[config.mk]
export PLATFORM = ihp-sg13g2
export DESIGN_NAME = reg_wb_arbiter_flat
export DESIGN_NICKNAME = d
export VERILOG_FILES = /design/src/rtl/regfile_pkg.sv /design/src/rtl/reg_wb_arbiter_if.sv /design/src/rtl/wb_hold_slot.sv /design/src/rtl/reg_wb_arbiter.sv /design/src/flat_wrapper.sv
export SDC_FILE = /design/constraint.sdc
export NUM_CORES = 1
export LEC_CHECK = 0
export BUFFER_PORTS_ARGS = -buffer_cell sg13g2_buf_2
export CAP_MARGIN = 25
export CORE_AREA = 18 18 200 203
export CTS_BUF_LIST = sg13g2_buf_8
export CTS_CLUSTER_DIAMETER = 120
export DETAILED_ROUTE_END_ITERATION = 8
export DIE_AREA = 0 0 218 221
export GPL_ROUTABILITY_DRIVEN = 1
export PLACE_DENSITY_LB_ADDON = 0.08
export SETUP_SLACK_MARGIN = 0.4
export SLEW_MARGIN = 25
export SYNTH_ARGS = -nofsm -noshare
export SYNTH_HDL_FRONTEND = slang
export SYNTH_HIERARCHICAL = 1
export SYNTH_SLANG_ARGS = --single-unit
export TNS_END_PERCENT = 100
[constraint.sdc]
create_clock -name clk -period 1.75 [get_ports clk]
set_clock_uncertainty 0.05 [all_clocks]
set_input_delay 0.35 -clock clk [delete_from_list [all_inputs] [get_ports clk]]
set_output_delay 0.35 -clock clk [all_outputs]
set_load 0.01 [all_outputs]
[src/rtl/regfile_pkg.sv]
// Shared constants for the register-file writeback path.
// Holds width defaults and port-index encoding.
package regfile_pkg;

    localparam int DATA_W_DEF = 32;
    localparam int ADDR_W_DEF = 5;
    localparam int NUM_REGS   = 32;

    typedef logic port_t;

    localparam port_t PORT_A = 1'b0;
    localparam port_t PORT_B = 1'b1;

endpackage

[src/rtl/reg_wb_arbiter_if.sv]
// Writeback bus: two requester ports plus the register-heap write port.
// The arbiter uses the slave view; requesters and the heap use the master view.
interface reg_wb_arbiter_if
    import regfile_pkg::*;
#(
    parameter int DATA_W = DATA_W_DEF,
    parameter int ADDR_W = ADDR_W_DEF
);

    logic              a_valid;
    logic              a_ready;
    logic [ADDR_W-1:0] a_rd;
    logic [DATA_W-1:0] a_data;

    logic              b_valid;
    logic              b_ready;
    logic [ADDR_W-1:0] b_rd;
    logic [DATA_W-1:0] b_data;

    logic [ADDR_W-1:0] rd;
    logic [DATA_W-1:0] W;
    logic              s_write;
    logic [31:0]       pending;

    modport slave (
        input  a_valid, a_rd, a_data,
        input  b_valid, b_rd, b_data,
        output a_ready, b_ready,
        output rd, W, s_write, pending
    );

    modport master (
        output a_valid, a_rd, a_data,
        output b_valid, b_rd, b_data,
        input  a_ready, b_ready,
        input  rd, W, s_write, pending
    );

endinterface

[src/rtl/wb_hold_slot.sv]
// One-entry holding register for a writeback port.
// Loads on transfer, empties on grant unless reloaded in the same cycle.
module wb_hold_slot
    import regfile_pkg::*;
#(
    parameter int DATA_W = DATA_W_DEF,
    parameter int ADDR_W = ADDR_W_DEF
) (
    input  logic              clk,
    input  logic              clr,
    input  logic              load_i,
    input  logic              grant_i,
    input  logic [ADDR_W-1:0] addr_i,
    input  logic [DATA_W-1:0] data_i,
    output logic              full_o,
    output logic [ADDR_W-1:0] addr_o,
    output logic [DATA_W-1:0] data_o
);

    logic              full_q, full_d;
    logic [ADDR_W-1:0] addr_q, addr_d;
    logic [DATA_W-1:0] data_q, data_d;

    // Next entry: a new transfer wins over the grant-driven clear.
    always_comb begin
        full_d = load_i | (full_q & ~grant_i);
        addr_d = load_i ? addr_i : addr_q;
        data_d = load_i ? data_i : data_q;
    end

    // Entry state; clr drops the entry at once.
    always_ff @(posedge clk or posedge clr) begin
        if (clr) begin
            full_q <= 1'b0;
            addr_q <= '0;
            data_q <= '0;
        end else begin
            full_q <= full_d;
            addr_q <= addr_d;
            data_q <= data_d;
        end
    end

    assign full_o = full_q;
    assign addr_o = addr_q;
    assign data_o = data_q;

endmodule

[src/rtl/reg_wb_arbiter.sv]
// Two-port writeback arbiter in front of the register heap.
// Age ordering on same-address hazards, round-robin otherwise.
module reg_wb_arbiter
    import regfile_pkg::*;
#(
    parameter int DATA_W = DATA_W_DEF,
    parameter int ADDR_W = ADDR_W_DEF
) (
    input  logic                 clk,
    input  logic                 clr,
    reg_wb_arbiter_if.slave      bus
);

    logic              a_full, b_full;
    logic [ADDR_W-1:0] a_addr, b_addr;
    logic [DATA_W-1:0] a_dat, b_dat;
    logic              a_load, b_load;
    logic              grant_a, grant_b;
    logic              a_nx, b_nx;
    port_t             pick;
    port_t             older_q, older_d;
    port_t             rr_q, rr_d;
    logic [31:0]       pend;

    assign a_load = bus.a_valid & bus.a_ready;
    assign b_load = bus.b_valid & bus.b_ready;

    assign bus.a_ready = ~a_full | grant_a;
    assign bus.b_ready = ~b_full | grant_b;

    wb_hold_slot #(.DATA_W(DATA_W), .ADDR_W(ADDR_W)) u_slot_a (
        .clk(clk), .clr(clr),
        .load_i(a_load), .grant_i(grant_a),
        .addr_i(bus.a_rd), .data_i(bus.a_data),
        .full_o(a_full), .addr_o(a_addr), .data_o(a_dat)
    );

    wb_hold_slot #(.DATA_W(DATA_W), .ADDR_W(ADDR_W)) u_slot_b (
        .clk(clk), .clr(clr),
        .load_i(b_load), .grant_i(grant_b),
        .addr_i(bus.b_rd), .data_i(bus.b_data),
        .full_o(b_full), .addr_o(b_addr), .data_o(b_dat)
    );

    // Pick one full entry: older first on a real same-register clash.
    always_comb begin
        grant_a = 1'b0;
        grant_b = 1'b0;
        pick    = rr_q;
        if (a_full && b_full) begin
            if (a_addr == b_addr && a_addr != '0) pick = older_q;
            grant_a = (pick == PORT_A);
            grant_b = (pick == PORT_B);
        end else begin
            grant_a = a_full;
            grant_b = b_full;
        end
    end

    // Heap write port from the granted entry; register 0 is never written.
    always_comb begin
        bus.rd      = '0;
        bus.W       = '0;
        bus.s_write = 1'b0;
        unique case (1'b1)
            grant_a: begin
                bus.rd      = a_addr;
                bus.W       = a_dat;
                bus.s_write = (a_addr != '0);
            end
            grant_b: begin
                bus.rd      = b_addr;
                bus.W       = b_dat;
                bus.s_write = (b_addr != '0);
            end
            default: ;
        endcase
    end

    // Age and pointer update; a same-edge pair counts A as older.
    always_comb begin
        a_nx    = a_load | (a_full & ~grant_a);
        b_nx    = b_load | (b_full & ~grant_b);
        older_d = older_q;
        rr_d    = rr_q;
        if (a_nx && b_nx) begin
            if (a_load && !b_load)      older_d = PORT_B;
            else if (b_load)            older_d = PORT_A;
        end
        if (a_full && b_full)
            rr_d = grant_a ? PORT_B : PORT_A;
    end

    // Arbitration state, cleared to favour A.
    always_ff @(posedge clk or posedge clr) begin
        if (clr) begin
            older_q <= PORT_A;
            rr_q    <= PORT_A;
        end else begin
            older_q <= older_d;
            rr_q    <= rr_d;
        end
    end

    // Scoreboard bits for every held, unissued nonzero destination.
    always_comb begin
        pend = '0;
        for (int i = 1; i < NUM_REGS; i++) begin
            if (a_full && int'(a_addr) == i) pend[i] = 1'b1;
            if (b_full && int'(b_addr) == i) pend[i] = 1'b1;
        end
    end

    assign bus.pending = pend;

endmodule
[src/flat_wrapper.sv]
// flat-port wrapper written by rule: the top's interface ports become plain ports
module reg_wb_arbiter_flat import regfile_pkg::*;
#(
    parameter int DATA_W = DATA_W_DEF,
    parameter int ADDR_W = ADDR_W_DEF
)
  (clk, clr, bus_a_valid, bus_a_rd, bus_a_data, bus_b_valid, bus_b_rd, bus_b_data, bus_a_ready, bus_b_ready, bus_rd, bus_W, bus_s_write, bus_pending);
  reg_wb_arbiter_if #(.DATA_W(DATA_W), .ADDR_W(ADDR_W)) bus_i ();
  input  logic clk;
  input  logic clr;
  input wire logic [$bits(bus_i.a_valid)-1:0] bus_a_valid;
  input wire logic [$bits(bus_i.a_rd)-1:0] bus_a_rd;
  input wire logic [$bits(bus_i.a_data)-1:0] bus_a_data;
  input wire logic [$bits(bus_i.b_valid)-1:0] bus_b_valid;
  input wire logic [$bits(bus_i.b_rd)-1:0] bus_b_rd;
  input wire logic [$bits(bus_i.b_data)-1:0] bus_b_data;
  output wire logic [$bits(bus_i.a_ready)-1:0] bus_a_ready;
  output wire logic [$bits(bus_i.b_ready)-1:0] bus_b_ready;
  output wire logic [$bits(bus_i.rd)-1:0] bus_rd;
  output wire logic [$bits(bus_i.W)-1:0] bus_W;
  output wire logic [$bits(bus_i.s_write)-1:0] bus_s_write;
  output wire logic [$bits(bus_i.pending)-1:0] bus_pending;
  assign bus_i.a_valid = bus_a_valid;
  assign bus_i.a_rd = bus_a_rd;
  assign bus_i.a_data = bus_a_data;
  assign bus_i.b_valid = bus_b_valid;
  assign bus_i.b_rd = bus_b_rd;
  assign bus_i.b_data = bus_b_data;
  assign bus_a_ready = bus_i.a_ready;
  assign bus_b_ready = bus_i.b_ready;
  assign bus_rd = bus_i.rd;
  assign bus_W = bus_i.W;
  assign bus_s_write = bus_i.s_write;
  assign bus_pending = bus_i.pending;
  reg_wb_arbiter #(.DATA_W(DATA_W), .ADDR_W(ADDR_W)) u_core (.clk(clk), .clr(clr), .bus(bus_i));
endmodule
==> impl_results.md, run 1 <==
- Starting DRT DRC Count: 202
- Critical Path Sink Type: primary output
- DIE WIDTH: 218 µm
- Clock Sinks: 78
- Worst setup margin: -0.1432 ns
- XOR/XNOR share of the synthesized area: 0.7111%
- Period utilisation layout: 108.2%
- FILL cells: 2192
- CP cell instances: or2_1, a221oi_1, buf_2, a21o_1, and3_2, buf_8, buf_8, a21o_1, buf_2
- Synth Warn #: 6
- Core area: 0.03292 mm²
- Most common cell after layout, fill and taps aside: buf_2
- Arrival time at the worst endpoint: 1.49 ns
- Post-detail-place hpwl: 17890 µm
- Relative slew slack: 88.78%
- Vias in the first global route: 4436
- Initial antenna violation count: 0
- Final Max Tran Viols: 0
- First-pass GRT wire length: 33290 µm
- H-tree Lvls: 4
- Outcome: complete, but fails checks
- HP Class: input pin to flop
- Post-synthesis compound-gate area fraction: 10.87%
- Max clock buf depth: 2
- Failing checks: fanout limit, setup timing
- Design area: 0.01151 mm²
- Root buffer cell: buf_8
- CP Class: flop to primary output
- Type of origin of the critical path: flop
- Pwr dens: 842.6 mW/mm²
- Simple-gate share of the synthesized area: 16.64%
- Final GP Congestion: 0.5458
- Post-synthesis sequential area ratio: 46.80%
- Number of port buffers: 148
- Pin count of the biggest net entering global routing: 17
- # setup viols final: 38
- Vias per cell: 5.656
- Via count: 4033
- TAP cells: 0
- Pre-CTS WS: -0.05358 ns
- Slowest stage delay, CP: 0.20 ns
- Synth cell types: 31
- RSZ-0062 raised after global routing: true
- Largest family of logic cells by synthesized area: multiplexers
- Ant diodes: 0
- DR pass1 iterations: 4
- I/O pin total: 150
- Row count: 48
- Least-Margin Pin Slew: 0.2812 ns
- Mean post-synth cell area: 18.47 µm²
- Post-Syn Nets: 520
- Pleak: 1.417 µW
- Layout area overhead: 40.96%
- Total CTS buffers: 17
- Slowest cell on the critical path: dfrbpq_2
- Worst vdd rail ir drop: 9.832 mV
- Most frequent cells in the layout: buf_2 (173), dfrbpq_1 (67), nand2_1 (61)
- Worst EP required: 1.35 ns
- Clk slew on worst S/H paths: 0.03 ns
- DR WL/cell: 32.20 µm
- CTS Hold Bufs: 0
- FMAX: 528.2 MHz
- Initial Util: 24.80%
- Layout Nets: 779
- Full die area: 0.04818 mm²
- Multi-input logic area: 0.004032 mm²
- CTS tree: done
- Grt ovf: 0
- Mux share of post-synthesis cell area: 16.80%
- All-Layer GR Usage: 6.328%
- Share of cells above drive strength 1: 46.84%
- Worst-Skew Late Latency: 0.23 ns
- Yosys reg bits: 78
- Drt drc: 0
- Storage element area: 0.003841 mm²
- Final Util: 34.96%
- Placement Cell Area: 0.009703 mm²
- Crit Path Max Fanout: 7
- Die Span Y: 221 µm
- ANT nets after route: 0
- Hold Violations, Final: 0
- Maximum capacitance violations: 0
- Mapped Area: 0.008165 mm²
- Syn Inst Count: 442
- Routed wire length: 22960 µm
- Final hold slack: 0.2521 ns
- Min Tclk post-route: 1.893 ns
- Pins over their fanout limit: 1
-- area by class of cell --
class / count / area share (%)
flip-flops and latches: 78 / 33.38
repair buffers: 273 / 26.96
clock buffers: 17 / 3.484
clock inverters: 14 / 0.6621
inverters: 9 / 0.4257
tie cells: 1 / 0.06306
multi-input cells: 321 / 35.03
-- cells by family (layout without fill, tap and decap cells) --
group | after synthesis | after routing
and+or+nand+nor | 163 | 163
AOI/OAI and AO/OA | 80 | 80
DFF | 78 | 78
muxes | 74 | 74
buffers and inverters | 42 | 313
xor gates and xnor gates | 4 | 4
other | 1 | 1
-- critical path, delay by kind of cell, from the launching register on --
kind                   cells  cell delay (ns)
AOI/OAI and AO/OA          3             0.37
buffers and inverters      4             0.41
DFF                        1             0.20
and+or+nand+nor            2             0.29
-- metrics by stage --
step	TNS [ns]	std cells	power, µW
after CTS	-5.720	697	9562
after global routing	-8.858	713	10300
after floorplan	0	442	6107
final	-3.997	713	9697
after detailed placement	-0.3195	630	7567
after global placement	0	630	7567
-- routing by layer --
layer	wire (µm)	global-route usage, %	up-vias	share of wire (%)
Metal5	0	0	-	0
Metal4	466	0.009307	0	2.0
Metal3	10270	10.36	64	45
Metal2	12220	15.54	1843	53
Metal1	-	-	2126	-
-- power breakdown --
group | switching, µW | total (µW) | internal, µW
clock network | 523 | 1260 | 731
logic | 2130 | 4730 | 2600
registers | 300 | 3710 | 3410
-- worst paths after layout --
| kind | start | endpoint | slack (ns) | cells past startpoint |
|---|---|---|---|---|
| setup reg to reg | u_core/u_slot_a/addr_o[1]$_DFFE_PP0P_ | u_core/u_slot_b/data_o[11]$_DFFE_PP0P_ | 0.12 | 10 |
| hold reg to reg | u_core/u_slot_b/data_o[27]$_DFFE_PP0P_ | u_core/u_slot_b/data_o[27]$_DFFE_PP0P_ | 0.27 | 1 |
| min in group asynchronous | clr | u_core/rr_q$_DFFE_PP0P_ | 0.30 | 2 |
| max in group asynchronous | clr | u_core/u_slot_b/addr_o[2]$_DFFE_PP0P_ | 0.72 | 4 |
| setup / recovery | u_core/u_slot_a/addr_o[1]$_DFFE_PP0P_ | bus_rd[0] | -0.14 | 9 |
| hold / removal | bus_b_data[31] | u_core/u_slot_b/data_o[31]$_DFFE_PP0P_ | 0.25 | 2 |
-- registers in the layout, indices dropped and copies added, names as in the netlist --
name / count
u_core/older_q: 1
u_core/rr_q: 1
u_core/u_slot_a/addr_o: 5
u_core/u_slot_a/data_o: 32
u_core/u_slot_a/full_o: 1
u_core/u_slot_b/addr_o: 5
u_core/u_slot_b/data_o: 32
u_core/u_slot_b/full_o: 1
-- cells in the mapped netlist --
master    instances  area share [%]
a221oi_1          1            0.18
a21oi_1           2            0.22
nor3_1           38             4.2
nor2_1           12             1.1
dfrbpq_1         78              47
o21ai_1          34             3.8
nand4_1           3            0.40
inv_1             9            0.60
mux2_2           16             3.9
buf_1            12             1.1
or4_1             1            0.18
nand3_1          11             1.2
or2_1             3            0.33
mux2_1           58              13
tielo             1           0.089
and2_1            4            0.44
nand2_1          72             6.4
a21o_1           41             6.4
a22oi_1           1            0.13
xor2_1            4            0.71
a21oi_2           1            0.18
buf_8             8             2.3
nor3_2            1            0.20
and4_1            1            0.18
buf_16            6             3.3
nor4_1            1            0.13
and3_2            1            0.16
nand2b_1          9             1.0
nor2b_1           5            0.56
or3_1             1            0.16
buf_2             7            0.78
-- what timing repair did --
| action | in CTS | in global routing |
|---|---|---|
| resized for setup | 118 | 34 |
| setup buffers | 36 | 16 |
| endpoints found under the setup margin | 147 | 147 |
| pin swaps | 22 | 13 |
Power figures use the tool's default switching activity.
==> run 2, diff against run 1 <==
BUFFER_PORTS_ARGS = -buffer_cell sg13g2_buf_4   (was -buffer_cell sg13g2_buf_2)
==> run 2 against run 1 <==
Against the previous run:
- the flow still finishes with violations (fanout limit, setup timing)
- via count up 4.9%
- sequential share of layout area down 4.0 points
- die area unchanged
- power up 11%
- clock-buffer cell count unchanged
- hold slack better by 0.0018 ns
- register-to-register slack worse by 0.05 ns
- setup slack worse by 0.016 ns
- non-clock buffer count up 23
- global-route usage up 0.11 points
- sequential power about the same
- combinational power up 23%
==> impl_results.md, run 2 (same netlist as run 1, synthesis figures left out) <==
- Grt ovf: 0
- Least-Margin Pin Slew: 0.2726 ns
- Clock power frac: 11.6%
- TAP cells: 0
- Min Tclk post-route: 1.910 ns
- CTS tree: done
- Number of port buffers: 148
- Via count: 4231
- GRT Max-Usage Layer: Metal2
- Starting DRT DRC Count: 216
- First-pass GRT wire length: 33920 µm
- Most common cell after layout, fill and taps aside: buf_4
- Metal4 Resource Use GR: 0.03723%
- Design area: 0.01305 mm²
- Gate power share: 54.1%
- ANT nets after route: 0
- Total CTS buffers: 17
- WL Metal4: 560 µm
- Worst vdd rail ir drop: 5.749 mV
- Final setup TNS: -5.166 ns
- CP cell instances: or2_1, a221oi_1, buf_2, and4_2, buf_8, buf_8, or3_1, o21ai_1, buf_4
- I/O pin total: 150
- Cell family with most CP delay: buffers and inverters
- Worst EP required: 1.35 ns
- Metal3 Track Usage GR: 10.60%
- Root buffer cell: buf_8
- DR pass1 iterations: 4
- Final GP Congestion: 0.5283
- Storage element area: 0.003839 mm²
- Worst-Skew Late Latency: 0.24 ns
- Post-detail-place hpwl: 17950 µm
- Most common cell on crit path: buf_8
- Hold Violations, Final: 0
- Layout Nets: 802
- HP Class: input pin to flop
- RSZ-0062 raised after global routing: true
- Critical Path Sink Type: primary output
- Sw Ratio: 28.52%
- Final hold slack: 0.2539 ns
- Crit Path Max Fanout: 6
- Most frequent cells in the layout: buf_4 (142), dfrbpq_1 (68), buf_1 (68)
- # setup viols final: 39
- Pleak: 1.366 µW
- Layout area overhead: 59.82%
- Pwr dens: 827.3 mW/mm²
- Ant diodes: 0
- Multi-input logic area: 0.004023 mm²
- DIE WIDTH: 218 µm
- Vias per cell: 5.741
- Wl on Metal2: 12020 µm
- Maximum capacitance violations: 0
- Reg power frac: 34.3%
- Metal3 WL post-DR: 10510 µm
- Initial antenna violation count: 0
- Period utilisation layout: 109.1%
- # placed instances: 634
- Slowest stage delay, CP: 0.26 ns
- Worst setup margin: -0.1596 ns
- CP Class: flop to primary output
- Internal: 7716 µW
- Drt drc: 0
- Pin count of the biggest net entering global routing: 17
- Final Max Tran Viols: 0
- Placement Cell Area: 0.01051 mm²
- Buf/Inv on CP: 4
- Final non-filler cell total: 737
- Clock Sinks: 78
- Core area: 0.03292 mm²
- Outcome: complete, but fails checks
- FILL cells: 2057
- FMAX: 523.7 MHz
- CTS Hold Bufs: 0
- Relative slew slack: 89.13%
- Max clock buf depth: 2
- Psw: 3079 µW
- GRT Metal2 Usage: 15.70%
- H-tree Lvls: 4
- Type of origin of the critical path: flop
- Row count: 48
- Share of cells above drive strength 1: 46.00%
- Routed wire length: 23090 µm
- Die Span Y: 221 µm
- Slowest cell on the critical path: and4_2
- Failing checks: fanout limit, setup timing
- Initial Util: 24.80%
- Power Total: 10800 µW
- Vias in the first global route: 4608
- Arrival time at the worst endpoint: 1.51 ns
- DR WL/cell: 31.33 µm
- Clk slew on worst S/H paths: 0.03 ns
- Full die area: 0.04818 mm²
- Pins over their fanout limit: 1
- All-Layer GR Usage: 6.435%
run 2: changes by cell type in the layout (fill, tap and decap cells not counted), moves of 2 or more:
| cell | delta |
|---|---|
| buf_1 | +16 |
| buf_16 | +13 |
| buf_2 | -152 |
| buf_4 | +135 |
| buf_8 | +11 |
| nand2_1 | -2 |
| nand2_2 | +2 |
| nor3_1 | +3 |
| nor3_2 | -3 |
run 2: final timing paths:
check / from / endpoint / slack, ns / cells after the start
max: u_core/u_slot_a/addr_o[1]$_DFFE_PP0P_ / bus_rd[4] / -0.16 / 9
min: bus_b_data[17] / u_core/u_slot_b/data_o[17]$_DFFE_PP0P_ / 0.25 / 2
max reg2reg: u_core/u_slot_a/addr_o[2]$_DFFE_PP0P_ / u_core/u_slot_a/data_o[5]$_DFFE_PP0P_ / 0.07 / 12
min reg2reg: u_core/u_slot_b/data_o[17]$_DFFE_PP0P_ / u_core/u_slot_b/data_o[17]$_DFFE_PP0P_ / 0.27 / 1
max in group asynchronous: clr / u_core/u_slot_b/data_o[16]$_DFFE_PP0P_ / 0.83 / 3
min in group asynchronous: clr / u_core/older_q$_DFFE_PP0P_ / 0.29 / 2
run 2: power by group through the flow:
stage / logic [µW] / clock network (µW) / registers, µW
global placement: 4200 / 0 / 3710
finish: 5840 / 1250 / 3700
detailed placement: 4220 / 0 / 3710
global route: 6290 / 1360 / 3770
CTS: 5380 / 1290 / 3710
floorplan: 2480 / 0 / 3630
run 2: worst reg2reg max path, stage by stage (launching register included):
cell	delay, ns
dfrbpq_2	0.20
xor2_1	0.11
nor3_2	0.17
buf_2	0.13
buf_1	0.06
buf_2	0.08
a21o_1	0.13
nand2_2	0.07
buf_1	0.08
a21oi_2	0.11
buf_8	0.13
buf_1	0.08
mux2_2	0.17
run 2: layout make-up:
cell class	count	area share, %
Timing Repair Buffer	296	35.62
Multi-Input combinational cell	321	30.83
Sequential cell	78	29.42
Clock buffer	17	3.073
Clock inverter	15	0.6257
Inverter	9	0.3754
Tie cell	1	0.05562
run 2: per-layer routing:
| metal | part of all wire, % | vias up |
|---|---|---|
| Metal4 | 2.4 | 0 |
| Metal2 | 52 | 1966 |
| Metal3 | 46 | 84 |
| Metal1 | - | 2181 |
| Metal5 | 0 | - |
run 2: metrics by stage:
step | utilization (%) | worst slack [ns]
floorplan | - | 0.2399
global placement | 31.93 | 0.002838
detailed placement | 31.93 | -0.01088
CTS | 37.63 | -0.1928
global route | 39.64 | -0.3045
finish | 39.64 | -0.1596
run 2: timing repair:
action / in CTS / in global routing
endpoints found under the setup margin: 147 / 148
setup buffers: 48 / 23
resized for setup: 150 / 45
pin swaps: 49 / 25
==> run 3, diff against run 2 <==
CORE_AREA = 18 18 147 278   (was 18 18 200 203)
DIE_AREA = 0 0 165 296   (was 0 0 218 221)
==> run 3 against run 2 <==
Against the previous run:
- maximum frequency is 4.4% lower
- clock power hardly changed
- sequential power hardly changed
- hold slack worse by 0.0065 ns
- the flow still finishes with violations (fanout limit, setup timing)
- critical endpoint is now bus_rd[1]
- combinational power is 2% higher
- via count is 0.38% lower
- global-route usage is 0.33 points higher
==> impl_results.md, run 3 (same netlist as run 1, synthesis figures left out) <==
- Outcome: complete, but fails checks
- Failing checks: fanout limit, setup timing
- Setup slack, reg-to-reg: -0.02 ns
- Root buffer cell: buf_8
- Clock Sinks: 78
- Design area: 0.01318 mm²
- CTS tree: done
- # setup viols final: 49
- Worst EP required: 1.35 ns
- Layout Nets: 803
- Ant diodes: 0
- Maximum capacitance violations: 0
- Worst-Skew Late Latency: 0.23 ns
- Period utilisation layout: 114.1%
- Critical Path Sink Type: primary output
- ANT nets after route: 0
- Buf/Inv on CP: 5
- All-Layer GR Usage: 6.768%
- Starting DRT DRC Count: 180
- Clk slew on worst S/H paths: 0.03 ns
- TAP cells: 0
- Post-detail-place hpwl: 18900 µm
- Most frequent cells in the layout: buf_4 (152), dfrbpq_1 (67), buf_8 (60)
- CP Class: flop to primary output
- Hold Violations, Final: 0
- First-pass GRT wire length: 35290 µm
- Vias per cell: 5.711
- Share of cells above drive strength 1: 49.19%
- Initial Util: 24.69%
- DIE WIDTH: 165 µm
- Number of port buffers: 148
- Most common cell on crit path: buf_8
- Total CTS buffers: 17
- Final hold slack: 0.2474 ns
- Pleak: 1.371 µW
- Slowest cell on the critical path: dfrbpq_2
- Final Util: 39.87%
- Pwr dens: 829.0 mW/mm²
- Via count: 4215
- CTS Hold Bufs: 0
- Drt drc: 0
- Pins over their fanout limit: 1
- DR WL/cell: 32.93 µm
- Relative slew slack: 88.94%
- Arrival time at the worst endpoint: 1.60 ns
- Least-Margin Pin Slew: 0.2774 ns
- I/O pin total: 150
- Final GP Congestion: 0.5202
- Max clock buf depth: 2
- Pin count of the biggest net entering global routing: 17
- Placement Cell Area: 0.01050 mm²
- Crit Path Max Fanout: 5
- Core area: 0.03307 mm²
- Worst vdd rail ir drop: 21.86 mV
- H-tree Lvls: 4
- FMAX: 500.7 MHz
- Type of origin of the critical path: flop
- DR pass1 iterations: 4
- Die Span Y: 296 µm
- CP cell instances: or2_1, a221oi_1, buf_2, buf_1, a21oi_2, buf_8, buf_8, nor3_1, a21o_1, buf_4
- Cell family with most CP delay: buffers and inverters
- Full die area: 0.04884 mm²
- RSZ-0062 raised after global routing: true
- # placed instances: 633
- Routed wire length: 24300 µm
- Most common cell after layout, fill and taps aside: buf_4
- FILL cells: 2073
- HP Class: input pin to flop
- Final Max Tran Viols: 0
- Grt ovf: 0
- Row count: 68
- Vias in the first global route: 4562
- Initial antenna violation count: 0
- Slowest stage delay, CP: 0.19 ns
- Final non-filler cell total: 738
- Worst setup margin: -0.2474 ns
- Layout area overhead: 61.44%
- Min Tclk post-route: 1.997 ns
## run 3: cell count changes in the layout (fill, tap and decap cells not counted), moves of 3 or more
cell / previous run / this run
buf_2: 21 / 28
buf_4: 142 / 152
nor3_2: 29 / 32
buf_8: 65 / 60
buf_1: 68 / 55
nor3_1: 10 / 7
## run 3: power breakdown
group	total [µW]	internal [µW]	switching, µW
combinational	5940	3600	2340
sequential	3710	3410	304
clock	1270	733	538
## run 3: cell type report
class | count | area, µm² | area share, %
tie cells | 1 | 7.258 | 0.05506
repair buffers | 297 | 4736 | 35.93
inverters | 9 | 50.80 | 0.3854
multi-input cells | 321 | 4064 | 30.83
clock buffers | 17 | 401.0 | 3.042
clock inverters | 15 | 81.65 | 0.6194
flip-flops and latches | 78 | 3841 | 29.14
## run 3: metal layers
metal | vias to the layer above | wire, µm | track usage (%)
Metal5 | - | 12 | 0
Metal4 | 4 | 668 | 0.08922
Metal3 | 93 | 9940 | 9.874
Metal2 | 1936 | 13680 | 17.80
Metal1 | 2182 | - | -
## run 3: final timing paths
kind                                                   startpoint                                      to  depth (start not counted)
max                         u_core/u_slot_a/addr_o[1]$_DFFE_PP0P_                               bus_rd[1]                         10
min                                                   bus_a_valid              u_core/older_q$_DFFE_PP0P_                          3
max reg2reg                 u_core/u_slot_a/addr_o[1]$_DFFE_PP0P_   u_core/u_slot_a/data_o[8]$_DFFE_PP0P_                         13
min reg2reg                u_core/u_slot_a/data_o[29]$_DFFE_PP0P_  u_core/u_slot_a/data_o[29]$_DFFE_PP0P_                          1
max in group asynchronous                                     clr  u_core/u_slot_a/data_o[21]$_DFFE_PP0P_                          4
min in group asynchronous                                     clr              u_core/older_q$_DFFE_PP0P_                          2
## run 3: metrics by stage
stage	setup WS [ns]	total power, µW	TNS (ns)
after floorplan	0.2399	6107	0
after global placement	0.008003	7980	0
after detailed placement	-0.05146	7994	-1.310
after CTS	-0.1971	10760	-6.851
after global routing	-0.3464	11570	-19.02
final	-0.2474	10930	-7.635
## run 3: timing repair
item | 4_1_cts | 5_1_grt
pin swaps | 48 | 37
setup endpoints to repair | 147 | 149
setup buffers | 53 | 20
resized for setup | 171 | 33
hold endpoints to repair | 0 | 0
## run 3: worst register-to-register path, stage delays in order (launching register included)
cell and delay, ns:
dfrbpq_2 0.19, or2_1 0.10, a221oi_1 0.18, buf_2 0.14
buf_1 0.07, buf_2 0.08, a21o_1 0.12, buf_2 0.09
nand2_2 0.06, buf_2 0.08, a21oi_2 0.11, buf_8 0.13
buf_16 0.09, mux2_2 0.17
